File: src/rtl/clock_pkg.sv
// clock_pkg: state/field encodings, field limits and calendar helpers
// shared by clock_set_core and its testbench.
package clock_pkg;

    // Field codes double as the set-mode state encoding, so field_sel is the state register.
    localparam logic [2:0] FIELD_YEAR  = 3'd0;
    localparam logic [2:0] FIELD_MONTH = 3'd1;
    localparam logic [2:0] FIELD_DAY   = 3'd2;
    localparam logic [2:0] FIELD_HOUR  = 3'd3;
    localparam logic [2:0] FIELD_MIN   = 3'd4;
    localparam logic [2:0] FIELD_SEC   = 3'd5;
    localparam logic [2:0] RUN_SEL     = 3'd7;

    localparam logic [7:0] SEC_MAX   = 8'd59;
    localparam logic [7:0] MIN_MAX   = 8'd59;
    localparam logic [7:0] HOUR_MAX  = 8'd23;
    localparam logic [7:0] MONTH_MAX = 8'd12;
    localparam logic [7:0] YEAR_MAX  = 8'd99;

    typedef enum logic [2:0] {
        S_YEAR  = FIELD_YEAR,
        S_MONTH = FIELD_MONTH,
        S_DAY   = FIELD_DAY,
        S_HOUR  = FIELD_HOUR,
        S_MIN   = FIELD_MIN,
        S_SEC   = FIELD_SEC,
        RUN     = RUN_SEL
    } state_t;

    typedef struct packed {
        logic [7:0] year;
        logic [7:0] month;
        logic [7:0] day;
        logic [7:0] hour;
        logic [7:0] minute;
        logic [7:0] second;
    } cal_t;

    // Years are 2000..2099, so year%4==0 is the complete leap rule here.
    function automatic logic [7:0] days_in_month(input logic [7:0] month, input logic [7:0] year);
        case (month)
            8'd4, 8'd6, 8'd9, 8'd11: return 8'd30;
            8'd2:                    return (year[1:0] == 2'b00) ? 8'd29 : 8'd28;
            default:                 return 8'd31;
        endcase
    endfunction

    // One step up or down inside [lo, hi], wrapping at either end.
    function automatic logic [7:0] step_wrap(input logic [7:0] value, lo, hi, input logic up);
        if (up) return (value >= hi) ? lo : value + 8'd1;
        else    return (value <= lo) ? hi : value - 8'd1;
    endfunction

endpackage

File: src/rtl/sw_debounce.sv
// sw_debounce: accepts a new switch level only after the raw input has
// disagreed with it for DEBOUNCE_CYC consecutive cycles, and emits a
// one-cycle press one cycle after a 0->1 acceptance.
module sw_debounce #(
    parameter int DEBOUNCE_CYC = 250_000
) (
    input  logic clk,
    input  logic rst,
    input  logic raw,
    output logic level,
    output logic press
);
    localparam int            CW       = (DEBOUNCE_CYC > 1) ? $clog2(DEBOUNCE_CYC) : 1;
    localparam logic [CW-1:0] CNT_LAST = CW'(DEBOUNCE_CYC - 1);

    logic [CW-1:0] cnt;
    logic          level_d;

    // Disagreement counter, accepted level and registered rising-edge detect.
    always_ff @(posedge clk) begin
        // NOTE: every state register in a clocked block uses <= so all flops update from pre-edge values.
        if (rst) begin
            cnt     <= '0;
            level   <= 1'b0;
            level_d <= 1'b0;
            press   <= 1'b0;
        end else begin
            if (raw != level) begin
                if (cnt == CNT_LAST) begin
                    level <= raw;
                    cnt   <= '0;
                end else begin
                    cnt <= cnt + 1'b1;
                end
            end else begin
                cnt <= '0;
            end
            level_d <= level;
            press   <= level & ~level_d;
        end
    end

endmodule

File: src/rtl/clock_set_core.sv
// clock_set_core: time-of-day/calendar keeper with 1 Hz prescaler and a
// debounced 4-button set-mode FSM. Define CLOCK_ALARM_EN to add the
// hour/minute alarm compare (alarm_hour, alarm_min, alarm_arm, alarm_hit).
module clock_set_core #(
    parameter int CLK_HZ       = 50_000_000,
    parameter int DEBOUNCE_CYC = 250_000,
    parameter int BLINK_DIV    = 4
) (
    input  logic       clk,
    input  logic       rst,
    input  logic [3:0] sw_in,
`ifdef CLOCK_ALARM_EN
    input  logic [7:0] alarm_hour,
    input  logic [7:0] alarm_min,
    input  logic       alarm_arm,
    output logic       alarm_hit,
`endif
    output logic       tick_1hz,
    output logic [7:0] year,
    output logic [7:0] month,
    output logic [7:0] day,
    output logic [7:0] hour,
    output logic [7:0] minute,
    output logic [7:0] second,
    output logic       set_mode,
    output logic [2:0] field_sel,
    output logic       blink
);
    import clock_pkg::*;

    localparam int            PW         = (CLK_HZ > 1) ? $clog2(CLK_HZ) : 1;
    localparam logic [PW-1:0] PRESC_LAST = PW'(CLK_HZ - 1);
    localparam int            BLINK_PER  = (CLK_HZ / BLINK_DIV > 0) ? CLK_HZ / BLINK_DIV : 1;
    localparam int            BW         = (BLINK_PER > 1) ? $clog2(BLINK_PER) : 1;
    localparam logic [BW-1:0] BLINK_LAST = BW'(BLINK_PER - 1);

    state_t        state, state_nxt;
    cal_t          cur, nxt;
    logic [3:0]    press;
    logic [3:0]    level_unused;
    logic [PW-1:0] presc;
    logic [BW-1:0] bcnt;
    logic [7:0]    dim_cur;

    for (genvar i = 0; i < 4; i++) begin : g_db
        sw_debounce #(.DEBOUNCE_CYC(DEBOUNCE_CYC)) u_db (
            .clk   (clk),
            .rst   (rst),
            .raw   (sw_in[i]),
            .level (level_unused[i]),
            .press (press[i])
        );
    end

    assign dim_cur   = days_in_month(cur.month, cur.year);
    assign tick_1hz  = !rst && (state == RUN) && (presc == PRESC_LAST);
    assign field_sel = state;
    assign {year, month, day, hour, minute, second} = cur;

    // Next state: mode toggles RUN/set, next cycles fields; mode outranks next.
    always_comb begin
        // NOTE: defaulting every combinational output first keeps all paths assigned, so no latch is inferred.
        state_nxt = state;
        if (press[0]) begin
            state_nxt = (state == RUN) ? S_YEAR : RUN;
        end else if (press[1]) begin
            case (state)
                S_YEAR:  state_nxt = S_MONTH;
                S_MONTH: state_nxt = S_DAY;
                S_DAY:   state_nxt = S_HOUR;
                S_HOUR:  state_nxt = S_MIN;
                S_MIN:   state_nxt = S_SEC;
                S_SEC:   state_nxt = S_YEAR;
                default: state_nxt = state;
            endcase
        end
    end

    // Next calendar value: full carry chain on a tick, single-field inc/dec in set mode, then day clamp.
    always_comb begin
        nxt = cur;
        if (tick_1hz) begin
            nxt.second = step_wrap(cur.second, 8'd0, SEC_MAX, 1'b1);
            if (cur.second == SEC_MAX) begin
                nxt.minute = step_wrap(cur.minute, 8'd0, MIN_MAX, 1'b1);
                if (cur.minute == MIN_MAX) begin
                    nxt.hour = step_wrap(cur.hour, 8'd0, HOUR_MAX, 1'b1);
                    if (cur.hour == HOUR_MAX) begin
                        nxt.day = step_wrap(cur.day, 8'd1, dim_cur, 1'b1);
                        if (cur.day == dim_cur) begin
                            nxt.month = step_wrap(cur.month, 8'd1, MONTH_MAX, 1'b1);
                            if (cur.month == MONTH_MAX)
                                nxt.year = step_wrap(cur.year, 8'd0, YEAR_MAX, 1'b1);
                        end
                    end
                end
            end
        end else if (state != RUN && !press[0] && !press[1] && (press[2] || press[3])) begin
            // inc outranks dec, so press[2] alone decides the direction.
            case (state)
                S_YEAR:  nxt.year   = step_wrap(cur.year,   8'd0, YEAR_MAX,  press[2]);
                S_MONTH: nxt.month  = step_wrap(cur.month,  8'd1, MONTH_MAX, press[2]);
                S_DAY:   nxt.day    = step_wrap(cur.day,    8'd1, dim_cur,   press[2]);
                S_HOUR:  nxt.hour   = step_wrap(cur.hour,   8'd0, HOUR_MAX,  press[2]);
                S_MIN:   nxt.minute = step_wrap(cur.minute, 8'd0, MIN_MAX,   press[2]);
                S_SEC:   nxt.second = step_wrap(cur.second, 8'd0, SEC_MAX,   press[2]);
                default: nxt = cur;
            endcase
        end
        // Only a month/year change can leave day beyond the month's length.
        if (nxt.day > days_in_month(nxt.month, nxt.year))
            nxt.day = days_in_month(nxt.month, nxt.year);
    end

    // State register plus registered set_mode flag.
    always_ff @(posedge clk) begin
        if (rst) begin
            state    <= RUN;
            set_mode <= 1'b0;
        end else begin
            state    <= state_nxt;
            set_mode <= (state_nxt != RUN);
        end
    end

    // Calendar registers.
    always_ff @(posedge clk) begin
        if (rst) cur <= '{year: 8'd0, month: 8'd1, day: 8'd1, hour: 8'd0, minute: 8'd0, second: 8'd0};
        else     cur <= nxt;
    end

    // Prescaler: free-runs only while staying in RUN, so re-entry restarts a full second.
    always_ff @(posedge clk) begin
        if (rst || state != RUN || state_nxt != RUN) presc <= '0;
        else if (presc == PRESC_LAST)                presc <= '0;
        else                                         presc <= presc + 1'b1;
    end

    // Blink divider: idle and low in RUN, restarted on entry to S_YEAR.
    always_ff @(posedge clk) begin
        if (rst || state_nxt == RUN) begin
            bcnt  <= '0;
            blink <= 1'b0;
        end else if (state_nxt == S_YEAR && state != S_YEAR) begin
            bcnt <= '0;
        end else if (bcnt == BLINK_LAST) begin
            bcnt  <= '0;
            blink <= ~blink;
        end else begin
            bcnt <= bcnt + 1'b1;
        end
    end

`ifdef CLOCK_ALARM_EN
    // Alarm compares the post-increment time, so it fires with the tick that reaches hh:mm:00.
    assign alarm_hit = tick_1hz && alarm_arm && (nxt.hour == alarm_hour) &&
                       (nxt.minute == alarm_min) && (nxt.second == 8'd0);
`endif

endmodule

File: config.mk
export PLATFORM = asap7
export DESIGN_NAME = clock_set_core
export DESIGN_NICKNAME = d
export VERILOG_FILES = /design/src/rtl/clock_pkg.sv /design/src/rtl/sw_debounce.sv /design/src/rtl/clock_set_core.sv
export SDC_FILE = /design/constraint.sdc
export NUM_CORES = 1
export LEC_CHECK = 0
export BUFFER_PORTS_ARGS = -buffer_cell BUFx4_ASAP7_75t_R
export CAP_MARGIN = 20
export CORE_ASPECT_RATIO = 0.7
export CORE_MARGIN = 1
export CORE_UTILIZATION = 45
export CORNER = TC
export DETAILED_ROUTE_END_ITERATION = 12
export SYNTH_ARGS = -nofsm -noshare
export SYNTH_HDL_FRONTEND = slang
export SYNTH_HIERARCHICAL = 1
export SYNTH_MINIMUM_KEEP_SIZE = 0
export SYNTH_SLANG_ARGS = --single-unit
File: constraint.sdc
# times in ps, capacitances in fF
create_clock -name clk -period 760 [get_ports clk]
set_input_delay 152 -clock clk [delete_from_list [all_inputs] [get_ports clk]]
set_output_delay 152 -clock clk [all_outputs]
set_load 5 [all_outputs]
==> results of run 1 <==
==> final cells by class <==
type                            count  area (um^2)
Clock buffer                       22        6.619
Clock inverter                      9        1.064
Fill cell                        1808        180.4
Inverter                          117        5.118
Multi-Input combinational cell    955        98.44
Sequential cell                   187        54.53
Tap cell                          116        3.383
Tie cell                            3       0.1312
Timing Repair Buffer               63        6.371
==> power by group through the flow <==
stage / Clock (uW) / Sequential, uW / Combinational (uW)
2_1_floorplan: 0 / 305 / 17.9
3_3_place_gp: 0 / 306 / 20.5
3_5_place_dp: 0 / 306 / 20.5
4_1_cts: 322 / 298 / 20.6
5_1_grt: 331 / 297 / 21.4
6_report: 318 / 298 / 20.5
==> layer usage <==
layer  part of all wire (%)  vias to the layer above  wire [um]  global-route usage (%)
M1                        -                     4769          -                       -
M2                       46                     6565       1551                   24.38
M3                       43                      610       1450                   15.49
M4                      8.1                       62        270                   2.305
M5                      1.9                        0         65                   1.843
M6                        0                        0          0                       0
M7                        0                        -          0                       0
==> state kept, by name, summed over array words and instances (netlist names), 3 cells and up <==
signal / flops
day: 8
month: 8
bcnt: 24
g_db.u_db/level: 4
minute: 8
g_db.u_db/press: 4
g_db.u_db/level_d: 4
field_sel: 3
hour: 8
g_db.u_db/cnt: 72
presc: 26
year: 8
second: 8
==> worst max-delay path: stages (launching register included) <==
cell and delay [ps]:
DFFHQNx1 67, OR5x1 69, NOR3x1 25, AND4x1 63, NAND2x1 39, INVx1 72
BUFx4 57
==> worst min path at each step <==
| stage | endpoint | cells after the start | startpoint |
|---|---|---|---|
| CTS | g_db[0].u_db/press | 1 | g_db[0].u_db/level_d |
| floorplan | g_db[3].u_db/press | 1 | g_db[3].u_db/level_d |
| global placement | g_db[1].u_db/press | 1 | g_db[1].u_db/level_d |
| finish | g_db[0].u_db/press | 1 | g_db[0].u_db/level_d |
| global route | g_db[0].u_db/press | 1 | g_db[0].u_db/level_d |
| detailed placement | g_db[2].u_db/press | 1 | g_db[2].u_db/level_d |
==> through the flow <==
step | hold WS (ps) | cells | setup slack [ps] | util (%)
2_1_floorplan | 53.56 | 1335 | 184.8 | -
3_3_place_gp | 53.96 | 1441 | 107.7 | 47.18
3_5_place_dp | 54.11 | 1441 | 102.6 | 47.18
4_1_cts | 50.20 | 1472 | 128.4 | 49.34
5_1_grt | 52.61 | 1472 | 108.8 | 49.34
6_report | 49.84 | 1472 | 129.7 | 49.34
==> reports/metrics.yaml, run 1 <==
critPathArrivalTime_ps: 478
pwr-share-comb_pct: 3.2
power.total_uw: 636.3
outcome: "complete, no violations"
track_usage_pct: 8.960
drcViolationCount: 0
ys_warn_count: 36
grt_pass1_vias: 10245
gp_congestion: 0.5597
p_per_area_nw_per_um2: 3622
relSlewSlack_pct: 39.24
crit_path_max_fanout: 15
fin_area_um2: 175.7
htreeDepth: 4
dp_hpwl_um: 2396
final_nets: 1350
rrSetupSlack_ps: 156
p_switching_uw: 141.1
ant_nets: 0
final_common_cell: "DFFHQNx1"
cell_internal_pwr_uw: 495.0
initial_core_util_pct: 46.01
cts_tree: "built"
worst_slew_pin_slew_ps: 194.4
r2r_cells: 12
ios: 60
crit_end: "tick_1hz"
wl_per_cell_um: 2.268
coreArea_um2: 356.0
rsz0062_at_grt: "no"
area_growth_pct: 7.246
place_area_um2: 168.0
die_x_um: 24.80
setup_viol: 0
fmax_mhz: 1586
viasPerCell: 8.156
cap_violations: 0
first_iter_violations: 318
clk_latency_ps: 84
period_share_pct: 82.94
finalCriticalPeriod_ps: 630.3
power_frac_seq_pct: 46.8
drive_gt1_share_pct: 26.70
die-height_um: 17.96
worstReg2RegStart: "presc[0]"
clock_sinks: 187
grt_pass1_wl_um: 5238
wl_um: 3338
worstReg2RegEnd: "day[0]"
dr.pass1.iters: 4
antennaDiodeCount: 0
final.setup_skew_ps: 9.017
cts-resized-gates: 0
syn_area_um2: 163.8
p_clk_share_pct: 50.0
num_rows: 58
dieArea_um2: 445.5
ctsHoldBuffers: 0
synth_cells: 1333
path_class: "register to output port"
layout_common_cells: "DFFHQNx1, AND3x1, INVx1"
hold_class: "register to register"
postCtsSetupRepairBufs: 0
root_buffer: "BUFx8"
numCtsBuffers: 17
cp-start-kind: "register"
grt_max_degree: 27
leakagePower_uw: 0.1762
grt-ovfl-total: 0
crit_required_ps: 608
clockBufferDepth: 2
swShare_pct: 22.18
vdd_ir_drop_max_uv: 2057
io_buffer_count: 59
avgSynthCellArea_um2: 0.1229
vias: 12006
crit_start: "presc[0]"
maxSlewViolCount: 0
hold_viol_final: 0
end_kind: "output port"
clkTransAtPathRegs_ps: 13
tns_ps: 0
(Power assumes the default switching activity.)
==> run 2, diff against run 1 <==
--- a/config.mk
+++ b/config.mk
@@ -12,6 +12,7 @@
 export CORE_UTILIZATION = 45
 export CORNER = TC
 export DETAILED_ROUTE_END_ITERATION = 12
+export PLACE_DENSITY = 0.66
 export SYNTH_ARGS = -nofsm -noshare
 export SYNTH_HDL_FRONTEND = slang
 export SYNTH_HIERARCHICAL = 1
==> constraint.sdc (replaced) <==
# times in ps, capacitances in fF
create_clock -name clk -period 505 [get_ports clk]
set_input_delay 101 -clock clk [delete_from_list [all_inputs] [get_ports clk]]
set_output_delay 101 -clock clk [all_outputs]
set_load 5 [all_outputs]
==> reports/metrics.yaml, run 2 (synthesized netlist as in run 1, its figures left out) <==
cell_internal_pwr_uw: 716.6
num_rows: 58
largest-register: "g_db.u_db/cnt"
grt-ovfl-total: 0
hold_viol_final: 0
cp-start-kind: "register"
power_frac_seq_pct: 48.3
highest_layer: "M5"
numCtsBuffers: 17
crit_family: "simple AND/OR/NAND/NOR gates"
clock_sinks: 187
leakagePower_uw: 0.1915
dp.cells: 1524
grt_max_degree: 33
max_stage_delay_ps: 72
rrSetupSlack_ps: 11
fmax_mhz: 2025
first_iter_violations: 249
largest_register_ffs: 72
ctsHoldBuffers: 0
die-height_um: 17.96
power.total_uw: 923.3
worst_slew_pin_slew_ps: 134.3
coreArea_um2: 356.0
cts_tree: "built"
layout_common_cells: "DFFHQNx1, AND3x1, INVx1"
final_nets: 1433
dr.pass1.iters: 4
antennaDiodeCount: 0
crit_end: "day[0]"
rsz0062_at_grt: "no"
worstReg2RegStart: "month[3]"
top_regs: "g_db.u_db/cnt x72, presc x26, bcnt x24"
vias: 12364
cts-resized-gates: 0
pwr-share-comb_pct: 3.7
clkTransAtPathRegs_ps: 15
hold_slack_ps: 47.18
final_common_cell: "DFFHQNx1"
wl_um: 3348
die_x_um: 24.80
dp_hpwl_um: 2490
swShare_pct: 22.37
postCtsSetupRepairBufs: 0
p_per_area_nw_per_um2: 5058
path_cells: "AND2x2, AND4x1, XNOR2x2, AND5x1, AND2x2, OA21x2, NAND3x1, OR4x1, AO21x1, AO22x1, AO221x1"
finalCriticalPeriod_ps: 493.8
crit_path_max_fanout: 6
critPathArrivalTime_ps: 562
crit_start: "month[3]"
relSlewSlack_pct: 58.02
vdd_ir_drop_max_uv: 2946
p_switching_uw: 206.5
area_growth_pct: 11.44
cap_violations: 0
p_clk_share_pct: 47.9
initial_core_util_pct: 46.01
track_usage_pct: 9.002
maxSlewViolCount: 0
critical_path_depth: 11
htreeDepth: 4
ant_nets: 0
setup_viol: 0
outcome: "complete, no violations"
path_class: "register to register"
crit_required_ps: 573
r2r_cells: 11
cp_slowest_cell: "DFFHQNx1"
clk_latency_ps: 86
crit_buf_inv: 0
ios: 60
drcViolationCount: 0
path_common_cell: "AND2x2"
wl_m2_um: 1506
nFillCells: 1818
grt_pass1_vias: 10746
layout.cells.non_filler: 1554
root_buffer: "BUFx8"
final.setup_skew_ps: 14.96
clockBufferDepth: 2
io_buffer_count: 59
worstReg2RegEnd: "day[0]"
m3_length_um: 1510
dr_wl_m4_um: 283
period_share_pct: 97.79
drive_gt1_share_pct: 31.08
grt_pass1_wl_um: 5291
hold_class: "register to register"
wl_per_cell_um: 2.154
dieArea_um2: 445.5
viasPerCell: 7.956
gp_congestion: 0.5728
end_kind: "register"
run 2: cell count changes in the layout (fill, tap and decap cells not counted), moves of 2 or more:
cell | before | now
BUFx4f | 2 | 4
BUFx2 | 0 | 2
BUFx24 | 2 | 0
BUFx3 | 4 | 86
INVx5 | 0 | 2
INVx3 | 5 | 1
run 2: worst min-delay path by stage:
stage / start / end / slack, ps / cells past startpoint
6_report: g_db[1].u_db/level_d / g_db[1].u_db/press / 47 / 1
5_1_grt: g_db[1].u_db/level_d / g_db[1].u_db/press / 48 / 1
4_1_cts: g_db[1].u_db/level_d / g_db[1].u_db/press / 53 / 1
3_5_place_dp: g_db[0].u_db/level_d / g_db[0].u_db/press / 54 / 1
3_3_place_gp: g_db[2].u_db/level_d / g_db[2].u_db/press / 54 / 1
2_1_floorplan: g_db[3].u_db/level_d / g_db[3].u_db/press / 54 / 1
run 2: layer usage:
layer,track usage [%],up-vias
M4,2.201,66
M5,1.559,0
M1,-,4934
M6,0,0
M2,23.99,6731
M3,16.31,633
M7,0,-
run 2: cell type report:
| class | count | area, um^2 | share of cell area [%] |
|---|---|---|---|
| tap | 116 | 3.383 | 1.853 |
| clock inverter | 6 | 1.064 | 0.5831 |
| clock buffer | 24 | 6.124 | 3.355 |
| timing repair buffer | 146 | 13.69 | 7.501 |
| inverter | 117 | 5.132 | 2.812 |
| tie | 3 | 0.1312 | 0.07189 |
| multi-input combinational | 955 | 98.47 | 53.95 |
| sequential | 187 | 54.53 | 29.87 |
run 2: power groups by stage:
stage	registers (uW)	clock network, uW	logic, uW
3_3_place_gp	459	0	34.4
2_1_floorplan	459	0	26.9
3_5_place_dp	459	0	34.5
6_report	446	442	34.6
5_1_grt	446	461	36.0
4_1_cts	447	447	34.6
run 2: through the flow:
stage | worst slack, ps | util (%) | TNS [ps] | instance area [um^2]
after floorplan | -37.70 | - | -81.34 | 164.0
after global placement | -1.365 | 49.24 | -1.365 | 175.3
after detailed placement | -8.468 | 49.24 | -11.49 | 175.3
after CTS | 10.46 | 51.26 | 0 | 182.5
after global routing | 3.035 | 51.27 | 0 | 182.5
final | 11.18 | 51.27 | 0 | 182.5
run 2: worst register-to-register path, delay by kind of cell, from the launching register on:
family	cells	stage delay (ps)
XOR/XNOR	1	38
AND/OR/NAND/NOR	6	237
AO/OA/AOI/OAI	4	129
flip-flops	1	72
==> run 3, diff against run 2 <==
--- a/config.mk
+++ b/config.mk
@@ -9,10 +9,10 @@
 export CAP_MARGIN = 20
 export CORE_ASPECT_RATIO = 0.7
 export CORE_MARGIN = 1
-export CORE_UTILIZATION = 45
+export CORE_UTILIZATION = 56
 export CORNER = TC
 export DETAILED_ROUTE_END_ITERATION = 12
-export PLACE_DENSITY = 0.66
+export PLACE_DENSITY = 0.79
 export SYNTH_ARGS = -nofsm -noshare
 export SYNTH_HDL_FRONTEND = slang
 export SYNTH_HIERARCHICAL = 1
==> reports/metrics.yaml, run 3 (synthesized netlist as in run 1, its figures left out) <==
largest-register: "g_db.u_db/cnt"
coreArea_um2: 286.6
outcome: "complete, no violations"
critPathArrivalTime_ps: 577
gp_congestion: 0.6002
crit_path_max_fanout: 7
dieArea_um2: 366.0
clock_sinks: 187
place_area_um2: 173.6
final_nets: 1420
initial_core_util_pct: 57.15
root_buffer: "BUFx4"
ios: 60
cts_tree: "built"
fin_util_pct: 63.07
crit_required_ps: 585
final.setup_skew_ps: 6.749
fin_area_um2: 180.7
cap_violations: 0
power.total_uw: 890.7
maxSlewViolCount: 0
fmax_mhz: 2012
relSlewSlack_pct: 41.36
setup_viol: 0
dr_wl_m4_um: 369
p_per_area_nw_per_um2: 4928
finalCriticalPeriod_ps: 497.0
dp.cells: 1496
clkTransAtPathRegs_ps: 19
path_class: "register to register"
hold_viol_final: 0
layout.cells.non_filler: 1531
numCtsBuffers: 17
leakagePower_uw: 0.1884
grt-ovfl-total: 0
viasPerCell: 8.054
wl_um: 3183
vias: 12330
largest_register_ffs: 72
vdd_ir_drop_max_uv: 2526
layout_common_cells: "DFFHQNx1, AND3x1, INVx1"
clockBufferDepth: 2
grt_pass1_vias: 10667
wl_m2_um: 1294
cp-start-kind: "register"
ant_nets: 0
num_rows: 52
worst_slew_pin_slew_ps: 187.7
die_x_um: 22.44
io_buffer_count: 59
hold_class: "register to register"
area_growth_pct: 10.35
final_common_cell: "DFFHQNx1"
dr.pass1.iters: 4
antennaDiodeCount: 0
hold_slack_ps: 48.58
top_regs: "g_db.u_db/cnt x72, presc x26, bcnt x24"
wl_per_cell_um: 2.079
drcViolationCount: 0
first_iter_violations: 313
end_kind: "register"
dp_hpwl_um: 2369
grt_pass1_wl_um: 5065
grt_max_degree: 34
m3_length_um: 1480
die-height_um: 16.31
period_share_pct: 98.42
htreeDepth: 4
drive_gt1_share_pct: 30.55
track_usage_pct: 10.38
clk_latency_ps: 89
-- run 3: stage by stage --
step / setup slack, ps / setup TNS [ps]
after CTS: 8.733 / 0
after global routing: -0.006106 / -0.006106
after global placement: -1.688 / -1.688
after detailed placement: -4.703 / -4.703
after floorplan: -37.70 / -81.34
final: 7.964 / 0
-- run 3: final timing paths --
path / slack, ps / end / depth (start not counted) / start
max: 8 / day[0] / 11 / month[7]
min: 49 / g_db[0].u_db/press / 1 / g_db[0].u_db/level_d
max reg2reg: 8 / day[0] / 11 / month[7]
min reg2reg: 49 / g_db[0].u_db/press / 1 / g_db[0].u_db/level_d
-- run 3: metal layers --
layer	global-route usage, %	vias to the layer above	share of wire (%)
M2	26.37	6562	41
M1	-	4910	-
M4	3.363	61	12
M6	0	0	0
M7	0	-	0
M5	1.380	0	1.3
M3	19.45	797	46
-- run 3: power breakdown --
part	switching [uW]	internal, uW	leakage (uW)
Clock	179	235	0.00937
Sequential	3.76	440	0.0410
Combinational	18.0	14.7	0.138
Total	201	689	0.188
-- run 3: worst max-delay path, cell delays in order (launching register included) --
cell      delay [ps]
DFFHQNx1          67
AND4x1            57
AND4x1            51
XNOR2x2           38
AND3x1            43
OA211x2           34
OA211x2           31
NOR2x1            17
OR4x1             51
AO21x1            33
AO22x1            32
AO221x1           32
-- run 3: cell type report --
class	count	area [um^2]
fillers	1452	105.8
multi-input cells	955	98.46
clock inverters	8	1.560
tie cells	3	0.1312
inverters	117	5.147
flip-flops and latches	187	54.53
repair buffers	133	12.55
well taps	104	3.033
clock buffers	24	5.336
-- run 3: repair_timing --
action / CTS / global route
gates resized for setup: 1 / 1
endpoints found under the hold margin: 0 / 0
setup endpoints to repair: 1 / 3
hold buffers: 0 / 0
pin swaps: 0 / 3
setup buffers: 0 / 3
